**src/rtl/gfx_bus_pkg.sv**
```systemverilog
// Shared bus map for the graphics bus: word layout, device addresses and
// the command-field layout of graphics payloads.
package gfx_bus_pkg;

  localparam int BUS_W    = 32;
  localparam int ADDR_W   = 2;
  localparam int ADDR_LSB = 30;
  localparam int DATA_W   = 24;

  typedef enum logic [ADDR_W-1:0] {
    DEV_SYS = 2'd0,
    DEV_SND = 2'd1,
    DEV_GFX = 2'd2,
    DEV_IO  = 2'd3
  } dev_addr_e;

  // Graphics payload: opcode in bits [23:16], operand in [15:0].
  localparam int OPC_LSB = 16;
  localparam int OPC_W   = 8;

  typedef enum logic [OPC_W-1:0] {
    OPC_NOP   = 8'h00,
    OPC_CLEAR = 8'h01,
    OPC_FILL  = 8'h02,
    OPC_BLIT  = 8'h03
  } gfx_opc_e;

  function automatic logic [OPC_W-1:0] cmd_opcode(input logic [DATA_W-1:0] payload);
    return payload[OPC_LSB +: OPC_W];
  endfunction

endpackage

```
**src/rtl/sync_fifo_sa.sv**
```systemverilog
// Show-ahead synchronous FIFO with registered head data/valid, fill level and
// full flag. A push into an empty FIFO is presented at the same edge it is stored.
module sync_fifo_sa #(
  parameter int DATA_W = 24,
  parameter int DEPTH  = 8
) (
  input  logic                       clk,
  input  logic                       rst,
  input  logic                       push,
  input  logic [DATA_W-1:0]          wr_data,
  output logic [DATA_W-1:0]          rd_data,
  output logic                       rd_valid,
  input  logic                       rd_ready,
  output logic [$clog2(DEPTH):0]     level,
  output logic                       full
);

  localparam int PTR_W = $clog2(DEPTH);
  localparam int LVL_W = PTR_W + 1;

  logic [DATA_W-1:0] mem_q [DEPTH];
  logic [PTR_W-1:0]  wr_ptr_q, wr_ptr_d, rd_ptr_q, rd_ptr_d;
  logic [LVL_W-1:0]  level_q, level_d;
  logic              full_q, full_d;
  logic [DATA_W-1:0] rd_data_q, rd_data_d;
  logic              rd_valid_q, rd_valid_d;
  logic              push_ok, pop, has_next;

  always_comb begin
    // NOTE: every combinational output gets a default first so no path leaves it unassigned (no latch).
    push_ok    = push && !full_q;
    pop        = rd_valid_q && rd_ready;
    wr_ptr_d   = wr_ptr_q + PTR_W'(push_ok);
    rd_ptr_d   = rd_ptr_q + PTR_W'(pop);
    level_d    = level_q;
    if (push_ok && !pop)      level_d = level_q + 1'b1;
    else if (pop && !push_ok) level_d = level_q - 1'b1;
    full_d     = (level_d == LVL_W'(DEPTH));
    rd_valid_d = (level_d != '0);

    // Next head comes from storage if an older entry remains, else bypasses the incoming word.
    has_next   = pop ? (level_q > LVL_W'(1)) : (level_q != '0);
    rd_data_d  = rd_data_q;
    if (has_next)     rd_data_d = mem_q[rd_ptr_d];
    else if (push_ok) rd_data_d = wr_data;
  end

  // NOTE: storage needs no reset; pointers and level define which entries are meaningful.
  always_ff @(posedge clk) begin
    if (push_ok) mem_q[wr_ptr_q] <= wr_data;
  end

  // NOTE: sequential state uses non-blocking assignments so all flops update together.
  always_ff @(posedge clk) begin
    if (rst) begin
      wr_ptr_q   <= '0;
      rd_ptr_q   <= '0;
      level_q    <= '0;
      full_q     <= 1'b0;
      rd_data_q  <= '0;
      rd_valid_q <= 1'b0;
    end else begin
      wr_ptr_q   <= wr_ptr_d;
      rd_ptr_q   <= rd_ptr_d;
      level_q    <= level_d;
      full_q     <= full_d;
      rd_data_q  <= rd_data_d;
      rd_valid_q <= rd_valid_d;
    end
  end

  assign rd_data  = rd_data_q;
  assign rd_valid = rd_valid_q;
  assign level    = level_q;
  assign full     = full_q;

endmodule

```
**src/rtl/bus_cmd_fifo_connector.sv**
```systemverilog
// Bus-to-stream connector: accepts bus words addressed to this device, buffers
// their payloads in a show-ahead FIFO and tracks dropped words for the CPU.
module bus_cmd_fifo_connector
  import gfx_bus_pkg::*;
#(
  parameter int BUS_W    = gfx_bus_pkg::BUS_W,
  parameter int ADDR_W   = gfx_bus_pkg::ADDR_W,
  parameter int ADDR_LSB = gfx_bus_pkg::ADDR_LSB,
  parameter int DEV_ADDR = int'(DEV_GFX),
  parameter int DATA_W   = gfx_bus_pkg::DATA_W,  // must not exceed ADDR_LSB
  parameter int DEPTH    = 8,
  parameter int CNT_W    = 8
) (
  input  logic                     clk,
  input  logic                     rst,
  input  logic [BUS_W-1:0]         in,
  input  logic                     in_valid,
  output logic [DATA_W-1:0]        out_data,
  output logic                     out_valid,
  input  logic                     out_ready,
  output logic [$clog2(DEPTH):0]   level,
  output logic                     full,
  output logic                     overflow,
  input  logic                     ovf_clr,
  output logic [CNT_W-1:0]         drop_cnt
);

  logic             match, drop;
  logic             overflow_q, overflow_d;
  logic [CNT_W-1:0] drop_cnt_q, drop_cnt_d;
  logic             unused_in;

  // Bits between the payload and the address field carry nothing for this device.
  assign unused_in = ^in;

  sync_fifo_sa #(
    .DATA_W (DATA_W),
    .DEPTH  (DEPTH)
  ) u_fifo (
    .clk      (clk),
    .rst      (rst),
    .push     (match),
    .wr_data  (in[DATA_W-1:0]),
    .rd_data  (out_data),
    .rd_valid (out_valid),
    .rd_ready (out_ready),
    .level    (level),
    .full     (full)
  );

  always_comb begin
    match      = in_valid && (in[ADDR_LSB +: ADDR_W] == ADDR_W'(DEV_ADDR));
    drop       = match && full;
    overflow_d = overflow_q;
    drop_cnt_d = drop_cnt_q;
    // A drop in the same cycle as a clear wins and restarts the count at one.
    if (drop) begin
      overflow_d = 1'b1;
      if (ovf_clr)           drop_cnt_d = CNT_W'(1);
      else if (!(&drop_cnt_q)) drop_cnt_d = drop_cnt_q + 1'b1;
    end else if (ovf_clr) begin
      overflow_d = 1'b0;
      drop_cnt_d = '0;
    end
  end

  always_ff @(posedge clk) begin
    if (rst) begin
      overflow_q <= 1'b0;
      drop_cnt_q <= '0;
    end else begin
      overflow_q <= overflow_d;
      drop_cnt_q <= drop_cnt_d;
    end
  end

  assign overflow = overflow_q;
  assign drop_cnt = drop_cnt_q;

endmodule

```
**config.mk**
```make
export PLATFORM = ihp-sg13g2
export DESIGN_NAME = bus_cmd_fifo_connector
export DESIGN_NICKNAME = d
export VERILOG_FILES = /design/src/rtl/gfx_bus_pkg.sv /design/src/rtl/sync_fifo_sa.sv /design/src/rtl/bus_cmd_fifo_connector.sv
export SDC_FILE = /design/constraint.sdc
export NUM_CORES = 1
export LEC_CHECK = 0
export BUFFER_PORTS_ARGS = -buffer_cell sg13g2_buf_2
export CAP_MARGIN = 30
export CORE_ASPECT_RATIO = 0.5
export CORE_MARGIN = 25
export CORE_UTILIZATION = 35
export DETAILED_ROUTE_END_ITERATION = 16
export PLACE_DENSITY_LB_ADDON = 0.05
export SYNTH_ARGS = -nofsm -noshare
export SYNTH_HDL_FRONTEND = slang
export SYNTH_SLANG_ARGS = --single-unit
```
**constraint.sdc**
```tcl
create_clock -name clk -period 1.74 [get_ports clk]
set_input_delay 0.348 -clock clk [delete_from_list [all_inputs] [get_ports clk]]
set_output_delay 0.348 -clock clk [all_outputs]
set_load 0.1 [all_outputs]
```
==> summary.json, run 1 <==
{
  "synthDistinctLibCells": {"value": 31},
  "setup_violations": {"value": 0},
  "die_y_extent": {"value": 226, "unit": "um"},
  "io-pin-count": {"value": 76},
  "drc_violations_left": {"value": 0},
  "clk_latency": {"value": 0.27, "unit": "ns"},
  "setup.worst_path.start_class": {"value": "flop"},
  "holdBufCountCts": {"value": 0},
  "groute.usage.overall": {"value": 0.0636},
  "drtIter0Drc": {"value": 250},
  "relSlewSlack": {"value": 0.822},
  "finalWirelength": {"value": 44200, "unit": "um"},
  "hold_class": {"value": "in -> reg"},
  "finalCritPeriodShare": {"value": 0.863},
  "grt_overflow": {"value": 0},
  "post-route-cell-area": {"value": 0.0259, "unit": "sq mm"},
  "dpl.hpwl": {"value": 32900, "unit": "um"},
  "max_freq": {"value": 666, "unit": "MHz"},
  "via_per_inst": {"value": 5.65},
  "synth_top_area_share": {"value": 0.534},
  "antenna_found_initial": {"value": 0},
  "port-buffer-count": {"value": 69},
  "syn-instance-count": {"value": 1044},
  "die_area": {"value": 0.0910, "unit": "sq mm"},
  "post_cts.resized_instances": {"value": 0},
  "insertedDiodeCount": {"value": 0},
  "grt_pass1_vias": {"value": 8839},
  "critical_path_required": {"value": 1.89, "unit": "ns"},
  "first_pass_iters": {"value": 4},
  "timing.critical_path.arrival": {"value": 1.65, "unit": "ns"},
  "cts.repair_timing.setup_buffer_count": {"value": 0},
  "path_class": {"value": "reg -> reg"},
  "synth_common_cells": {"value": "sg13g2_mux2_1, sg13g2_dfrbpq_1, sg13g2_o21ai_1"},
  "worst_setup_hold_path_clk_slew": {"value": 0.02, "unit": "ns"},
  "tritoncts": {"value": "built"},
  "cts-root-buf": {"value": "sg13g2_buf_16"},
  "gp_congestion": {"value": 0.445},
  "yosys.area.top_type": {"value": "sg13g2_dfrbpq_1"},
  "post_synthesis_mean_instance_area": {"value": 20.8, "unit": "sq um"},
  "synth_most_common_cell": {"value": "sg13g2_mux2_1"},
  "vias": {"value": 8042},
  "ctsLongestPathBuffers": {"value": 3},
  "drt.antenna.violating_nets": {"value": 0},
  "floorplan.tapcells": {"value": 0},
  "finalWorstSetupSlack": {"value": 0.239, "unit": "ns"},
  "post-route-min-period": {"value": 1.50, "unit": "ns"},
  "rows": {"value": 46},
  "place_worst_setup_slack": {"value": 0.0377, "unit": "ns"},
  "ir_worst_vdd": {"value": 12.0, "unit": "mV"},
  "finalNetCount": {"value": 1459},
  "drv_cap": {"value": 0},
  "placedInstanceArea": {"value": 0.0240, "unit": "sq mm"},
  "cts-buffers-inserted": {"value": 39},
  "number_of_max_fanout_violations_in_the_final_report": {"value": 0},
  "layout.filler_cells": {"value": 3660},
  "synth.yosys.seq_area_share": {"value": 0.534},
  "power.leakage": {"value": 2350, "unit": "nW"},
  "fin_worst_skew": {"value": 0.00677, "unit": "ns"},
  "ys_seq_elements": {"value": 237},
  "yosys_warnings": {"value": 1},
  "crit_path_end_kind": {"value": "flop"},
  "totalPowerFinal": {"value": 16.6, "unit": "mW"},
  "floorplan.initialDensity": {"value": 0.355},
  "run_status": {"value": "complete, no violations"},
  "synthesis.area": {"value": 0.0217, "unit": "sq mm"},
  "hold_violations": {"value": 0},
  "clock_tree.htree_level_count": {"value": 3},
  "crit_path_max_fanout": {"value": 8},
  "layout-drive-gt1-share": {"value": 0.116},
  "slew_viol_final": {"value": 0},
  "totalNegativeSetupSlack": {"value": 0, "unit": "ns"},
  "area_growth_syn_to_layout": {"value": 19.3, "unit": "%"},
  "design.core.area": {"value": 0.0612, "unit": "sq mm"},
  "maximum_number_of_pins_on_one_net_before_global_route_repair": {"value": 9},
  "clock_sink_count": {"value": 237},
  "route.detailed.wl_per_inst": {"value": 31.1, "unit": "um"},
  "synth.top_cells.by_area": {"value": "sg13g2_dfrbpq_1, sg13g2_mux2_1, sg13g2_o21ai_1"},
  "ys.flop_type": {"value": "sg13g2_dfrbpq_1"},
  "worst_slew_pin_slew": {"value": 0.446, "unit": "ns"},
  "power.density_cell_area": {"value": 641, "unit": "mW/mm^2"},
  "rsz0062_at_grt": {"value": "no"},
  "grt_pass1_wl": {"value": 66300, "unit": "um"},
  "dieWidth": {"value": 402, "unit": "um"}
}
-- critical path: stages, from the launching register on --
cell             delay [ns]
sg13g2_dfrbpq_1        0.28
sg13g2_nor2b_1         0.20
sg13g2_nand2_1         0.14
sg13g2_nor4_1          0.22
sg13g2_buf_1           0.16
sg13g2_buf_2           0.18
sg13g2_mux2_1          0.19
-- final timing paths --
check                                      from                             to  slack (ns)  cells past startpoint
setup / recovery         u_fifo.full$_SDFF_PP0_  u_fifo.mem_q[0][17]$_DFFE_PP_        0.24                      6
hold / removal                              rst          overflow$_SDFFE_PP0P_        0.27                      2
setup reg to reg         u_fifo.full$_SDFF_PP0_  u_fifo.mem_q[0][17]$_DFFE_PP_        0.24                      6
hold reg to reg   u_fifo.mem_q[4][22]$_DFFE_PP_  u_fifo.mem_q[4][22]$_DFFE_PP_        0.30                      2
-- metrics by stage --
stage	cells	utilization	hold WS, ns
2_1_floorplan	1280	-	0.280
3_3_place_gp	1381	0.393	0.293
3_5_place_dp	1381	0.393	0.295
4_1_cts	1423	0.424	0.233
5_1_grt	1423	0.424	0.244
6_report	1423	0.424	0.267
-- cell type report --
class                      instances  area (sq um)  area share
clock buffer                      42          1880      0.0727
inverter                          12          65.3     0.00252
multi-input combinational        685          8730       0.337
sequential                       237         11600       0.448
tie                              237          1720      0.0664
timing repair buffer             210          1910      0.0736
-- placed cells by master (no fill, tap or decap), types with 7 or more instances in the layout --
| cell type | synthesis | layout |
|---|---|---|
| sg13g2_inv_1 | 12 | 12 |
| sg13g2_nand2_1 | 56 | 56 |
| sg13g2_nand3_1 | 52 | 52 |
| sg13g2_buf_8 | 16 | 10 |
| sg13g2_o21ai_1 | 73 | 73 |
| sg13g2_nor3_1 | 36 | 36 |
| sg13g2_buf_2 | 15 | 102 |
| sg13g2_tiehi | 1 | 237 |
| sg13g2_buf_4 | 11 | 7 |
| sg13g2_a21oi_1 | 12 | 12 |
| sg13g2_dfrbpq_1 | 237 | 237 |
| sg13g2_buf_16 | 4 | 41 |
| sg13g2_nand2b_1 | 72 | 72 |
| sg13g2_a22oi_1 | 49 | 49 |
| sg13g2_buf_1 | 63 | 92 |
| sg13g2_nor2_1 | 19 | 19 |
| sg13g2_mux2_1 | 265 | 265 |
| sg13g2_xnor2_1 | 11 | 11 |
-- power by group --
part           internal [mW]  switching [mW]
sequential              8.22           0.226
clock                   3.47            1.75
combinational           1.08            1.87
total                   12.8            3.84
-- registers in the layout, indices dropped and copies added (netlist names) --
register         count
u_fifo.rd_ptr_q      3
u_fifo.rd_data      24
u_fifo.full          1
overflow             1
u_fifo.mem_q       192
u_fifo.level         4
u_fifo.rd_valid      1
drop_cnt             8
u_fifo.wr_ptr_q      3
-- layer usage --
layer   GRT usage  wire [um]  vias up
Metal3      0.115      21500       52
Metal5          0          0        -
Metal4   0.000139        234        0
Metal2      0.142      22500     3615
Metal1          -          -     4375
-- cells by family after synthesis --
group,synth area share
AOI/OAI and AO/OA,0.0644
buffers and inverters,0.0634
xor gates and xnor gates,0.0100
and+or+nand+nor,0.106
other,0.000334
muxes,0.221
DFF,0.534
Power figures use the tool's default switching activity.
==> run 2, diff against run 1 <==
--- a/config.mk
+++ b/config.mk
@@ -9,7 +9,7 @@
 export CAP_MARGIN = 30
 export CORE_ASPECT_RATIO = 0.5
 export CORE_MARGIN = 25
-export CORE_UTILIZATION = 35
+export CORE_UTILIZATION = 30
 export DETAILED_ROUTE_END_ITERATION = 16
 export PLACE_DENSITY_LB_ADDON = 0.05
 export SYNTH_ARGS = -nofsm -noshare
==> run 2 against run 1 <==
  * Hold slack better by 0.038 ns
  * Final cell count up 0.42%
  * Die area up 14%
  * Routed wire length up 6.1%
  * Clock power about the same
  * Critical endpoint is now u_fifo.mem_q[6][19]$_DFFE_PP_
  * Largest power group unchanged
  * Highest routed layer unchanged
==> summary.json, run 2 (synthesis gave the netlist of run 1 again) <==
{
  "grt_pass1_vias": {"value": 9072},
  "hold_class": {"value": "reg -> reg"},
  "most-common-layout-cells": {"value": "sg13g2_mux2_1, sg13g2_dfrbpq_1, sg13g2_tiehi, sg13g2_buf_2, sg13g2_buf_1"},
  "grt_overflow": {"value": 0},
  "totalPowerFinal": {"value": 16.6, "unit": "mW"},
  "setup_violations": {"value": 0},
  "ctsLongestPathBuffers": {"value": 3},
  "grt_pass1_wl": {"value": 69700, "unit": "um"},
  "cp_top_family": {"value": "simple AND/OR/NAND/NOR gates"},
  "crit_buf_inv": {"value": 1},
  "crit_path_max_fanout": {"value": 8},
  "ir_worst_vdd": {"value": 8.12, "unit": "mV"},
  "cts-root-buf": {"value": "sg13g2_buf_16"},
  "post_cts.resized_instances": {"value": 0},
  "floorplan.tapcells": {"value": 0},
  "dieWidth": {"value": 431, "unit": "um"},
  "instances_no_fill": {"value": 1429},
  "cts-buffers-inserted": {"value": 39},
  "design.core.area": {"value": 0.0703, "unit": "sq mm"},
  "tritoncts": {"value": "built"},
  "largest_register_ff_count": {"value": 192},
  "clk_latency": {"value": 0.26, "unit": "ns"},
  "layout.cells.most_common": {"value": "sg13g2_mux2_1"},
  "drv_cap": {"value": 0},
  "worst_slew_pin_slew": {"value": 0.391, "unit": "ns"},
  "drtIter0Drc": {"value": 301},
  "timing.critical_path.slowest_cell_delay": {"value": 0.31, "unit": "ns"},
  "place.detailed.instances": {"value": 1387},
  "maximum_number_of_pins_on_one_net_before_global_route_repair": {"value": 9},
  "detailroute.wirelength.metal4": {"value": 252, "unit": "um"},
  "finalNetCount": {"value": 1465},
  "critical_path_required": {"value": 1.88, "unit": "ns"},
  "first_pass_iters": {"value": 4},
  "drc_violations_left": {"value": 0},
  "via_per_inst": {"value": 5.69},
  "setup.worst_path.start_class": {"value": "flop"},
  "max_freq": {"value": 674, "unit": "MHz"},
  "top_register": {"value": "u_fifo.mem_q"},
  "insertedDiodeCount": {"value": 0},
  "finalWirelength": {"value": 46900, "unit": "um"},
  "routedLengthmetal2": {"value": 23500, "unit": "um"},
  "vias": {"value": 8137},
  "critical_path.cell_chain": {"value": "nor2_2, nand2_1, nor2_1, buf_4, mux2_1"},
  "run_status": {"value": "complete, no violations"},
  "layout.filler_cells": {"value": 4371},
  "timing.critical_path.arrival": {"value": 1.63, "unit": "ns"},
  "route.detailed.wl_per_inst": {"value": 32.8, "unit": "um"},
  "routed_wl_metal3": {"value": 23200, "unit": "um"},
  "critical-path-slowest-cell": {"value": "sg13g2_nor2_1"},
  "floorplan.initialDensity": {"value": 0.309},
  "power.leakage": {"value": 2910, "unit": "nW"},
  "path_class": {"value": "reg -> reg"},
  "drt.antenna.violating_nets": {"value": 0},
  "number_of_max_fanout_violations_in_the_final_report": {"value": 0},
  "antenna_found_initial": {"value": 0},
  "fin_worst_skew": {"value": 0.00389, "unit": "ns"},
  "relSlewSlack": {"value": 0.844},
  "clock_sink_count": {"value": 237},
  "die_area": {"value": 0.103, "unit": "sq mm"},
  "cts.repair_timing.setup_buffer_count": {"value": 0},
  "port-buffer-count": {"value": 69},
  "die_y_extent": {"value": 240, "unit": "um"},
  "gp_congestion": {"value": 0.464},
  "hold_violations": {"value": 0},
  "crit_path_end_kind": {"value": "flop"},
  "area_growth_syn_to_layout": {"value": 20.5, "unit": "%"},
  "rows": {"value": 49},
  "hold_path_depth": {"value": 2},
  "power.density_cell_area": {"value": 635, "unit": "mW/mm^2"},
  "layout-drive-gt1-share": {"value": 0.123},
  "slew_viol_final": {"value": 0},
  "finalCritPeriodShare": {"value": 0.853},
  "dpl.hpwl": {"value": 35400, "unit": "um"},
  "holdBufCountCts": {"value": 0},
  "post-route-min-period": {"value": 1.48, "unit": "ns"},
  "rsz0062_at_grt": {"value": "no"},
  "groute.usage.overall": {"value": 0.0597},
  "worst-path-stages": {"value": 5},
  "io-pin-count": {"value": 76},
  "timing.reg2reg.worst_path_depth": {"value": 5},
  "worst_setup_hold_path_clk_slew": {"value": 0.02, "unit": "ns"},
  "clock_tree.htree_level_count": {"value": 3}
}
==> run 2: cell count changes in the layout (fill, tap and decap cells not counted) <==
cell / previous run / this run
sg13g2_buf_1: 92 / 87
sg13g2_buf_16: 41 / 42
sg13g2_buf_2: 102 / 91
sg13g2_buf_4: 7 / 22
sg13g2_buf_8: 10 / 16
==> run 2: cell type report <==
class,count,area (sq um),share of cell area
Sequential cell,237,11600,0.443
Multi-Input combinational cell,685,8730,0.333
Timing Repair Buffer,216,2180,0.0831
Clock buffer,42,1880,0.0719
Tie cell,237,1720,0.0657
Inverter,12,65.3,0.00249
==> run 2: routing by layer <==
| layer | vias to the layer above | part of all wire | track usage |
|---|---|---|---|
| Metal3 | 54 | 0.49 | 0.110 |
| Metal1 | 4388 | - | - |
| Metal2 | 3695 | 0.50 | 0.131 |
| Metal5 | - | 0 | 0 |
| Metal4 | 0 | 0.0054 | 0 |
==> run 2: power by group <==
| group | switching (mW) | total [mW] | internal, mW |
|---|---|---|---|
| clock network | 1.74 | 5.21 | 3.47 |
| logic | 1.88 | 2.98 | 1.09 |
| registers | 0.228 | 8.44 | 8.22 |
| total | 3.85 | 16.6 | 12.8 |
==> run 2: stage by stage <==
step           setup slack [ns]  hold WS [ns]   util  cell area [sq um]  TNS [ns]
6_report                  0.256         0.305  0.372              26200         0
5_1_grt                  0.0695         0.262  0.372              26200         0
4_1_cts                   0.183         0.259  0.372              26200         0
3_5_place_dp            -0.0199         0.295  0.346              24300   -0.0936
3_3_place_gp            -0.0162         0.291  0.346              24300   -0.0799
2_1_floorplan             0.236         0.280      -              23400         0
==> run 2: final timing paths <==
check	startpoint	end	slack [ns]
setup / recovery	u_fifo.full$_SDFF_PP0_	u_fifo.mem_q[6][19]$_DFFE_PP_	0.26
hold reg to reg	u_fifo.mem_q[4][22]$_DFFE_PP_	u_fifo.mem_q[4][22]$_DFFE_PP_	0.30
hold / removal	u_fifo.mem_q[4][22]$_DFFE_PP_	u_fifo.mem_q[4][22]$_DFFE_PP_	0.30
setup reg to reg	u_fifo.full$_SDFF_PP0_	u_fifo.mem_q[6][19]$_DFFE_PP_	0.26
==> run 2: worst min-delay path, cell delays in order, from the launching register on <==
cell	delay, ns
sg13g2_dfrbpq_1	0.16
sg13g2_inv_1	0.04
sg13g2_o21ai_1	0.06
==> run 3, diff against run 2 <==
--- a/config.mk
+++ b/config.mk
@@ -12,6 +12,7 @@
 export CORE_UTILIZATION = 30
 export DETAILED_ROUTE_END_ITERATION = 16
 export PLACE_DENSITY_LB_ADDON = 0.05
+export SETUP_SLACK_MARGIN = 0.1
 export SYNTH_ARGS = -nofsm -noshare
 export SYNTH_HDL_FRONTEND = slang
 export SYNTH_SLANG_ARGS = --single-unit
==> constraint.sdc (replaced) <==
create_clock -name clk -period 1.74 [get_ports clk]
set_input_delay 0.261 -clock clk [delete_from_list [all_inputs] [get_ports clk]]
set_output_delay 0.261 -clock clk [all_outputs]
set_load 0.1 [all_outputs]
==> run 3 against run 2 <==
  * Largest power group unchanged
  * Critical path type unchanged
  * Critical endpoint is now u_fifo.rd_data[17]$_SDFFE_PP0P_
  * Hold slack got worse by 0.091 ns
  * Final area shrank 0.85%
  * Highest routed layer is now Metal5
  * Clock-buffer cell count stayed put
==> summary.json, run 3 (synthesis gave the netlist of run 1 again) <==
{
  "hold_violations": {"value": 0},
  "multi_input_comb_area": {"value": 0.00873, "unit": "sq mm"},
  "gp_congestion": {"value": 0.464},
  "finalCritPeriodShare": {"value": 0.863},
  "dieWidth": {"value": 431, "unit": "um"},
  "ir_worst_vdd": {"value": 12.0, "unit": "mV"},
  "clock_tree.htree_level_count": {"value": 3},
  "routedLengthmetal2": {"value": 23900, "unit": "um"},
  "floorplan.tapcells": {"value": 0},
  "drv_cap": {"value": 0},
  "first_pass_iters": {"value": 4},
  "timing.critical_path.arrival": {"value": 1.63, "unit": "ns"},
  "run_status": {"value": "complete, no violations"},
  "holdBufCountCts": {"value": 0},
  "clk_latency": {"value": 0.27, "unit": "ns"},
  "sequential_cell_area": {"value": 0.0116, "unit": "sq mm"},
  "drt.antenna.violating_nets": {"value": 0},
  "power.share.clock": {"value": 0.315},
  "setup_violations": {"value": 0},
  "net-switching-power": {"value": 3.86, "unit": "mW"},
  "path_class": {"value": "reg -> reg"},
  "groute.usage.overall": {"value": 0.0593},
  "cts-buffers-inserted": {"value": 39},
  "ctsLongestPathBuffers": {"value": 3},
  "maximum_number_of_pins_on_one_net_before_global_route_repair": {"value": 9},
  "die_area": {"value": 0.103, "unit": "sq mm"},
  "tritoncts": {"value": "built"},
  "slew_viol_final": {"value": 0},
  "via_per_inst": {"value": 5.64},
  "drtIter0Drc": {"value": 330},
  "cts-root-buf": {"value": "sg13g2_buf_16"},
  "power.leakage": {"value": 2920, "unit": "nW"},
  "io-pin-count": {"value": 76},
  "rows": {"value": 49},
  "fin_worst_skew": {"value": 0.00597, "unit": "ns"},
  "power.density_cell_area": {"value": 639, "unit": "mW/mm^2"},
  "design.core.area": {"value": 0.0703, "unit": "sq mm"},
  "routed_wl_metal3": {"value": 22700, "unit": "um"},
  "grt_overflow": {"value": 0},
  "route.detailed.wl_per_inst": {"value": 32.9, "unit": "um"},
  "critical_path_required": {"value": 1.87, "unit": "ns"},
  "crit_path_max_fanout": {"value": 7},
  "detailroute.wirelength.metal4": {"value": 162, "unit": "um"},
  "setup.worst_path.start_class": {"value": "flop"},
  "die_y_extent": {"value": 240, "unit": "um"},
  "p_sw_frac": {"value": 0.233},
  "totalNegativeSetupSlack": {"value": 0, "unit": "ns"},
  "area_growth_syn_to_layout": {"value": 19.5, "unit": "%"},
  "layout.cells.most_common": {"value": "sg13g2_mux2_1"},
  "worst_setup_hold_path_clk_slew": {"value": 0.02, "unit": "ns"},
  "seqPwrFrac": {"value": 0.509},
  "part_of_the_power_in_combinational_logic": {"value": 0.176},
  "insertedDiodeCount": {"value": 0},
  "vias": {"value": 8031},
  "cell_internal_power_dissipation": {"value": 12.7, "unit": "mW"},
  "max_freq": {"value": 666, "unit": "MHz"},
  "finalNetCount": {"value": 1460},
  "top_register": {"value": "u_fifo.mem_q"},
  "grt_pass1_vias": {"value": 8957},
  "grt_pass1_wl": {"value": 69100, "unit": "um"},
  "relSlewSlack": {"value": 0.842},
  "clock_sink_count": {"value": 237},
  "layout-drive-gt1-share": {"value": 0.118},
  "number_of_max_fanout_violations_in_the_final_report": {"value": 0},
  "floorplan.initialDensity": {"value": 0.309},
  "largest_register_ff_count": {"value": 192},
  "crit_path_end_kind": {"value": "flop"},
  "finalWirelength": {"value": 46800, "unit": "um"},
  "most-common-layout-cells": {"value": "sg13g2_mux2_1, sg13g2_dfrbpq_1, sg13g2_tiehi, sg13g2_buf_2, sg13g2_buf_1"},
  "post-route-util": {"value": 0.369},
  "rsz0062_at_grt": {"value": "no"},
  "port-buffer-count": {"value": 69},
  "post-route-min-period": {"value": 1.50, "unit": "ns"},
  "worst_slew_pin_slew": {"value": 0.396, "unit": "ns"},
  "hold_class": {"value": "in -> reg"},
  "drc_violations_left": {"value": 0},
  "layout.filler_cells": {"value": 4395},
  "dpl.hpwl": {"value": 35300, "unit": "um"},
  "antenna_found_initial": {"value": 0}
}
## run 3: cell count changes in the layout (fill, tap and decap cells not counted), sizes merged
cell / delta
buf: -5
## run 3: what timing repair did
action / in CTS / in global routing
resized for setup: 0 / 1
setup buffers: 0 / 0
hold endpoints to repair: 0 / 0
endpoints found under the setup margin: 0 / 5
## run 3: worst max-delay path: stages (launching register included)
cell and delay (ns):
sg13g2_dfrbpq_1 0.23, sg13g2_nand2_1 0.23, sg13g2_mux2_1 0.29, sg13g2_buf_1 0.24, sg13g2_nand2b_1 0.13, sg13g2_nand3_1 0.12
sg13g2_a22oi_1 0.12
## run 3: path summary, 6_finish.rpt
path / from / depth (start not counted) / endpoint / slack, ns
max: u_fifo.rd_valid$_SDFF_PP0_ / 6 / u_fifo.rd_data[17]$_SDFFE_PP0P_ / 0.24
min: in[4] / 2 / u_fifo.mem_q[5][4]$_DFFE_PP_ / 0.21
max reg2reg: u_fifo.rd_valid$_SDFF_PP0_ / 6 / u_fifo.rd_data[17]$_SDFFE_PP0P_ / 0.24
min reg2reg: u_fifo.mem_q[4][22]$_DFFE_PP_ / 2 / u_fifo.mem_q[4][22]$_DFFE_PP_ / 0.31
## run 3: per-stage QoR
stage / cell area [sq um] / hold WS, ns / cells / setup slack, ns / total power, mW
final: 26000 / 0.214 / 1424 / 0.239 / 16.6
after global routing: 26000 / 0.171 / 1424 / 0.112 / 17.2
after CTS: 26000 / 0.162 / 1424 / 0.181 / 16.8
after detailed placement: 24100 / 0.299 / 1382 / 0.0516 / 11.5
after global placement: 24100 / 0.299 / 1382 / 0.0684 / 11.5
after floorplan: 23400 / 0.280 / 1280 / 0.236 / 10.5
## run 3: routing by layer
layer	part of all wire	vias to the layer above	GRT usage
Metal1	-	4371	-
Metal5	0.00019	-	0
Metal4	0.0035	4	0
Metal3	0.49	51	0.107
Metal2	0.51	3605	0.132
## run 3: cell type report
type                    count  area share
clock buffers              42      0.0725
inverters                  12     0.00252
multi-input cells         685       0.336
flip-flops and latches    237       0.447
tie cells                 237      0.0662
repair buffers            211      0.0753
## run 3: power by group through the flow
stage	clock network (mW)	registers (mW)	logic, mW
global placement	0	8.49	2.98
CTS	5.33	8.44	2.99
global route	5.55	8.48	3.21
detailed placement	0	8.50	2.97
floorplan	0	9.11	1.43
finish	5.23	8.44	2.92
